==> src/rtl/mem_stream_fetcher.sv <==
// Multi-channel sequential memory fetcher. It issues round-robin, credit-limited
// tagged loads and steers tagged responses into per-channel FIFOs.
module mem_stream_fetcher #(
   parameter int CHANNELS = 4,
   parameter int TAG_W    = $clog2(CHANNELS),
   parameter int ADDR_W   = 48,
   parameter int DATA_W   = 64,
   parameter int DEPTH    = 8
) (
   input  logic                         clk,
   input  logic                         rst,
   input  logic                         start,
   input  logic [TAG_W-1:0]             start_ch,
   input  logic [ADDR_W-1:0]            start_addr,
   input  logic [31:0]                  start_len,
   output logic [CHANNELS-1:0]          busy,
   output logic                         err,
   output logic                         req_mem_ld,
   output logic [ADDR_W-1:0]            req_mem_addr,
   output logic [TAG_W-1:0]             req_mem_tag,
   input  logic                         req_mem_stall,
   input  logic                         rsp_mem_push,
   input  logic [TAG_W-1:0]             rsp_mem_tag,
   input  logic [DATA_W-1:0]            rsp_mem_q,
   output logic                         rsp_mem_stall,
   output logic [CHANNELS-1:0]          valid,
   output logic [CHANNELS*DATA_W-1:0]   q,
   input  logic [CHANNELS-1:0]          pop
);
   localparam int PW  = $clog2(DEPTH);
   localparam int CW  = $clog2(DEPTH) + 1;
   localparam int CRW = CW + 1;
   localparam logic [ADDR_W-1:0] STRIDE     = ADDR_W'(DATA_W / 8);
   localparam logic [CRW-1:0]    CREDIT_MAX = CRW'(DEPTH);
   localparam logic [TAG_W-1:0]  LAST_CH    = TAG_W'(CHANNELS - 1);

   logic [ADDR_W-1:0] addr_r        [CHANNELS];
   logic [31:0]       remaining_r   [CHANNELS];
   logic [CW-1:0]     outstanding_r [CHANNELS];
   logic [CW-1:0]     count_r       [CHANNELS];
   logic [PW-1:0]     rd_ptr_r      [CHANNELS];
   logic [PW-1:0]     wr_ptr_r      [CHANNELS];
   logic [DATA_W-1:0] fifo_r        [CHANNELS][DEPTH];
   logic [TAG_W-1:0]  rr_r;
   logic              err_r;
   logic              req_ld_r;
   logic [ADDR_W-1:0] req_addr_r;
   logic [TAG_W-1:0]  req_tag_r;

   logic [CHANNELS-1:0] busy_s, eligible_s, hit_s, pop_ok_s, arm_s, rearm_s, issue_s;
   logic                grant_valid_s, issue_any_s, rsp_err_s;
   logic [TAG_W-1:0]    grant_s, scan_s, rr_next_s;

   // Per-channel status: busy, credit eligibility, response/pop/arm qualification, FIFO heads.
   always_comb begin
      busy_s     = {CHANNELS{1'b0}};
      eligible_s = {CHANNELS{1'b0}};
      hit_s      = {CHANNELS{1'b0}};
      pop_ok_s   = {CHANNELS{1'b0}};
      arm_s      = {CHANNELS{1'b0}};
      rearm_s    = {CHANNELS{1'b0}};
      valid      = {CHANNELS{1'b0}};
      q          = {(CHANNELS*DATA_W){1'b0}};
      for (int c = 0; c < CHANNELS; c++) begin
         busy_s[c]     = (remaining_r[c] != 32'd0) || (outstanding_r[c] != {CW{1'b0}});
         // credit counts both words in flight and words parked in the FIFO
         eligible_s[c] = (remaining_r[c] != 32'd0) &&
                         (({1'b0, outstanding_r[c]} + {1'b0, count_r[c]}) < CREDIT_MAX);
         hit_s[c]      = rsp_mem_push && (rsp_mem_tag == TAG_W'(c)) &&
                         (outstanding_r[c] != {CW{1'b0}});
         pop_ok_s[c]   = pop[c] && (count_r[c] != {CW{1'b0}});
         arm_s[c]      = start && (start_ch == TAG_W'(c)) && !busy_s[c];
         rearm_s[c]    = start && (start_ch == TAG_W'(c)) && busy_s[c];
         valid[c]      = (count_r[c] != {CW{1'b0}});
         q[c*DATA_W +: DATA_W] = valid[c] ? fifo_r[c][rd_ptr_r[c]] : {DATA_W{1'b0}};
      end
      rsp_err_s = rsp_mem_push && (hit_s == {CHANNELS{1'b0}});
   end

   // Round-robin arbiter: first eligible channel at or after rr.
   always_comb begin
      grant_valid_s = 1'b0;
      grant_s       = {TAG_W{1'b0}};
      scan_s        = {TAG_W{1'b0}};
      for (int i = 0; i < CHANNELS; i++) begin
         scan_s        = TAG_W'((int'(rr_r) + i) % CHANNELS);
         grant_s       = (eligible_s[scan_s] && !grant_valid_s) ? scan_s : grant_s;
         grant_valid_s = grant_valid_s || eligible_s[scan_s];
      end
      issue_any_s = grant_valid_s && !req_mem_stall;
      issue_s     = {CHANNELS{1'b0}};
      for (int c = 0; c < CHANNELS; c++) begin
         issue_s[c] = issue_any_s && (grant_s == TAG_W'(c));
      end
      rr_next_s = (grant_s == LAST_CH) ? {TAG_W{1'b0}} : grant_s + TAG_W'(1);
   end

   // Channel counters, request register, arbitration pointer and sticky error.
   always_ff @(posedge clk) begin
      if (rst) begin
         for (int c = 0; c < CHANNELS; c++) begin
            addr_r[c]        <= {ADDR_W{1'b0}};
            remaining_r[c]   <= 32'd0;
            outstanding_r[c] <= {CW{1'b0}};
            count_r[c]       <= {CW{1'b0}};
            rd_ptr_r[c]      <= {PW{1'b0}};
            wr_ptr_r[c]      <= {PW{1'b0}};
         end
         rr_r       <= {TAG_W{1'b0}};
         err_r      <= 1'b0;
         req_ld_r   <= 1'b0;
         req_addr_r <= {ADDR_W{1'b0}};
         req_tag_r  <= {TAG_W{1'b0}};
      end else begin
         for (int c = 0; c < CHANNELS; c++) begin
            if (arm_s[c]) begin
               addr_r[c]      <= start_addr;
               remaining_r[c] <= start_len;
            end else if (issue_s[c]) begin
               addr_r[c]      <= addr_r[c] + STRIDE;
               remaining_r[c] <= remaining_r[c] - 32'd1;
            end
            outstanding_r[c] <= outstanding_r[c] + CW'(issue_s[c]) - CW'(hit_s[c]);
            count_r[c]       <= count_r[c] + CW'(hit_s[c]) - CW'(pop_ok_s[c]);
            if (hit_s[c])    wr_ptr_r[c] <= wr_ptr_r[c] + PW'(1);
            if (pop_ok_s[c]) rd_ptr_r[c] <= rd_ptr_r[c] + PW'(1);
         end
         err_r    <= err_r || (rearm_s != {CHANNELS{1'b0}}) || rsp_err_s;
         req_ld_r <= issue_any_s;
         if (issue_any_s) begin
            req_addr_r <= addr_r[grant_s];
            req_tag_r  <= grant_s;
            rr_r       <= rr_next_s;
         end
      end
   end

   // FIFO storage; pointers carry the reset, so the data array needs none.
   always_ff @(posedge clk) begin
      for (int c = 0; c < CHANNELS; c++) begin
         if (hit_s[c]) fifo_r[c][wr_ptr_r[c]] <= rsp_mem_q;
      end
   end

   assign busy          = busy_s;
   assign err           = err_r;
   assign req_mem_ld    = req_ld_r;
   assign req_mem_addr  = req_addr_r;
   assign req_mem_tag   = req_tag_r;
   assign rsp_mem_stall = 1'b0;
endmodule

==> config.mk <==
export PLATFORM = asap7
export DESIGN_NAME = mem_stream_fetcher
export DESIGN_NICKNAME = d
export VERILOG_FILES = /design/src/rtl/mem_stream_fetcher.sv
export SDC_FILE = /design/constraint.sdc
export NUM_CORES = 2
export LEC_CHECK = 0
export BUFFER_PORTS_ARGS = -buffer_cell BUFx2_ASAP7_75t_R
export CORE_MARGIN = 3
export CORE_UTILIZATION = 50
export CORNER = WC
export DETAILED_ROUTE_END_ITERATION = 6
export HOLD_SLACK_MARGIN = 2.0
export PLACE_DENSITY = 0.65
export SKIP_LAST_GASP = 1
export SYNTH_ARGS = -nofsm -noshare
export SYNTH_HDL_FRONTEND = slang
export SYNTH_SLANG_ARGS = --single-unit
==> constraint.sdc <==
# times in ps, capacitances in fF
create_clock -name clk -period 980 [get_ports clk]
set_input_delay 49 -clock clk [delete_from_list [all_inputs] [get_ports clk]]
set_output_delay 49 -clock clk [all_outputs]
set_load 0.5 [all_outputs]
==> results.md <==
* Clk_skew at 13.85 ps
* Worst-path cell chain: AND3x1, AND5x2, AND4x1, NOR2x1, AOI22x1, AO22x2, BUFx2, AND3x1, AOI22x1, BUFx2, NAND2x1, BUFx2
* Clock slew at reported path FFs at around 22 ps
* Synth Flop Type: DFFHQNx1
* Number of fillers in the final layout at 16820
* Crit path max-delay cell type: BUFx2
* Clock Latency Late Sink at 169 ps
* Largest net degree at the start of global routing at 93
* GRT Residual Overflow at 0
* I/O pins at roughly 470
* Critical path data arrival time at about 1100 ps
* Slew HR at 0.06613
* Leakage at between 20000 and 25000 nW
* Startpoint types: register
* Switching part of the total power at 0.3220
* Via Count at roughly 130k
* CTS buffer count at 150
* Fmax at 1047 MHz
* Global-route wire length before repair at ~64 mm
* Initial Util at 0.5039
* Post-synth top area cell: DFFHQNx1
* Drt first pass iters at 7
* Fin crit share at 0.9743
* Clk pwr share at 0.261
* I/O Buffers at roughly 470
* Kind of critical path: reg -> reg
* CP peak stage delay at around 140 ps
* Core Box Area at between 0.003 and 0.004 sq mm
* Crit end category: register
* Status: completed
* Vias in the first global route at approximately 110k
* CTS root buf: BUFx16f
* Synth Instances at roughly 14000
* Post-synth top cells: 2478 x DFFHQNx1, 2375 x AO21x1, 2131 x NOR2x1
* Synth cell types at a little under 50
* Dominant cells by area after synthesis: DFFHQNx1 42%, AO21x1 12%, NOR2x1 11%
* Chip width at between 60 and 70 microns
* CTS sink count at around 2500
* Hold Path Stages at 6
* Yosys warns at 1
* Gr usage total at 0.1190
* Max cap viols at 0
* Worst reg2reg path depth at 12
* Final #Nets at 14470
* Wirelength, routed at between 40 and 50 mm
* Dominant cell by count in the synthesized netlist: DFFHQNx1
* P_sw at 2.839 mW
* Via/cell ratio at 8.310
* Pins Over Slew Limit at 0
* CP Max Fanout at 32
* Num rows at about 220
* Sequential power share at 0.364
* Ratio of cells with drive above 1 in the final layout at 0.2141
* Die Area at between 0.004 and 0.005 sq mm
* Register area share after synthesis at 0.4193
* Top cell by count, worst path: BUFx2
* Clock tree buffer depth at 4
* Pwr/cell area at 4799 mW/mm^2
* CP required at approximately 1100 ps
* Dpl ws at 79.48 ps
* Die Ht at between 60 and 70 microns
* WL per Instance at between 2 and 3 microns
* Net count after synthesis at ~14000
* Worst Tran Pin Value at 298.8 ps
* Worst hold path class: in -> reg
* Antenna cells at 0
* Post-DRT Antenna Nets at 0
* Mapped Avg Cell Area at 0.1227 sq um
* Yosys top cell area share at 0.4193
* Number of DRC markers in iteration 0 at between 3000 and 4000
* DP Wirelength at between 20 and 30 mm
* GPL Wtd Cong at 0.6040
* Final hold vios at 0
* Synthesized area at approximately 0.0017 sq mm
* H-tree depth at 4
* Final setup viols at 0
* CTS tree: done
* Register bit count reported by yosys at between 2000 and 2500
* RSZ-0062 raised after global routing: false
* Asr flop ratio synth at 0
* Int Pwr at 5.955 mW
* Setup TNS Final at 0 ps
* Final setup margin at 25.21 ps
* Drt drc at 0
* Worst VDD drop at 3815 uV
* Logic pwr share at 0.375
* Area Overhead vs Synth at 6.610%
* Final min period at 954.8 ps
[placed cells by master (no fill, tap or decap), drive strengths merged, types with 27 or more instances in the layout]
cell type,count
XNOR2,42
AND3,402
AO32,203
AO21,2375
AO221,84
OR2,58
BUF,1624
OA21,63
DFFHQN,2478
NAND2,1144
NOR2,2131
OR4,43
OAI21,117
OA31,27
AND2,98
AOI21,73
INV,1458
OA211,1083
OR3,675
AO22,44
AND4,81
[path summary, 6_finish.rpt]
check / from / to / slack, ps
worst max register to register: remaining_r[0][64]$_SDFFCE_PN0P_ / remaining_r[0][37]$_SDFFCE_PN0P_ / 25
worst min register to register: addr_r[0][0]$_SDFFCE_PN0P_ / req_mem_addr[0]$_SDFFE_PP0P_ / 74
worst max-delay path: remaining_r[0][64]$_SDFFCE_PN0P_ / remaining_r[0][37]$_SDFFCE_PN0P_ / 25
worst min-delay path: pop[2] / count_r[0][11]$_SDFF_PP0_ / 24
[stage by stage]
step                std cells  hold WS (ps)  area, sq um  power (mW)    util
CTS                     15070         2.064         1837       8.837  0.5372
finish                  15070         23.80         1837       8.817  0.5372
detailed placement      14170         78.23         1708       6.535  0.4994
global route            15070         15.36         1837       9.078  0.5372
floorplan               14050         55.34         1723       5.888       -
global placement        14170         76.46         1708       6.495  0.4994
[critical path: cells and delay by family (launching register included)]
family	cells	cell delay, ps
compound gates	3	214
buf+inv	3	201
flops	1	109
simple gates	6	390
[cells by family (layout without fill, tap and decap cells)]
family	count (synthesis)	after routing	synth area share
AOI/OAI and AO/OA	4120	4120	0.2430
buffers and inverters	2714	3085	0.09239
adders and majority gates	8	8	0.0009476
and+or+nand+nor	4679	4679	0.2401
DFF	2478	2478	0.4193
other	1	1	0.00002538
xor gates and xnor gates	45	45	0.004188
[layout make-up]
cell class / instances / area (sq um) / area share
multi-input cells: 8852 / 841.4 / 0.4580
flip-flops and latches: 2478 / 722.9 / 0.3935
repair buffers: 1391 / 107.5 / 0.05853
clock buffers: 233 / 79.91 / 0.04350
inverters: 1435 / 63.16 / 0.03438
well taps: 650 / 18.95 / 0.01032
clock inverters: 26 / 3.208 / 0.001746
tie cells: 1 / 0.04374 / 0.00002381
[registers in the layout, summed over array words and instances (netlist names), 2 cells and up]
signal / count
outstanding_r: 16
req_mem_addr: 48
count_r: 16
req_mem_tag: 2
remaining_r: 128
rd_ptr_r: 12
fifo_r: 2048
addr_r: 192
rr_r: 2
wr_ptr_r: 12
[metal layers]
layer  share of wire  global-route usage  up-vias  wire length (microns)
M4              0.12             0.03232      906                   5112
M1                 -                   -    47420                      -
M5             0.028             0.02168       22                   1231
M6           0.00082           0.0005106        0                     36
M2              0.36              0.2703    68740                  15810
M3              0.49              0.2512     8112                  21540
M7                 0                   0        -                      0
[power groups by stage]
| stage | clock (mW) | sequential, mW | combinational (mW) |
|---|---|---|---|
| 2_1_floorplan | 0 | 3.22 | 2.67 |
| 3_3_place_gp | 0 | 3.28 | 3.22 |
| 3_5_place_dp | 0 | 3.28 | 3.25 |
| 4_1_cts | 2.31 | 3.21 | 3.32 |
| 5_1_grt | 2.38 | 3.23 | 3.47 |
| 6_report | 2.30 | 3.21 | 3.31 |
[what timing repair did]
action                                 4_1_cts  5_1_grt
setup buffers                                0        0
hold buffers                               633        0
resized for setup                            0        0
endpoints found under the hold margin     1869        0
(Power assumes the default switching activity.)
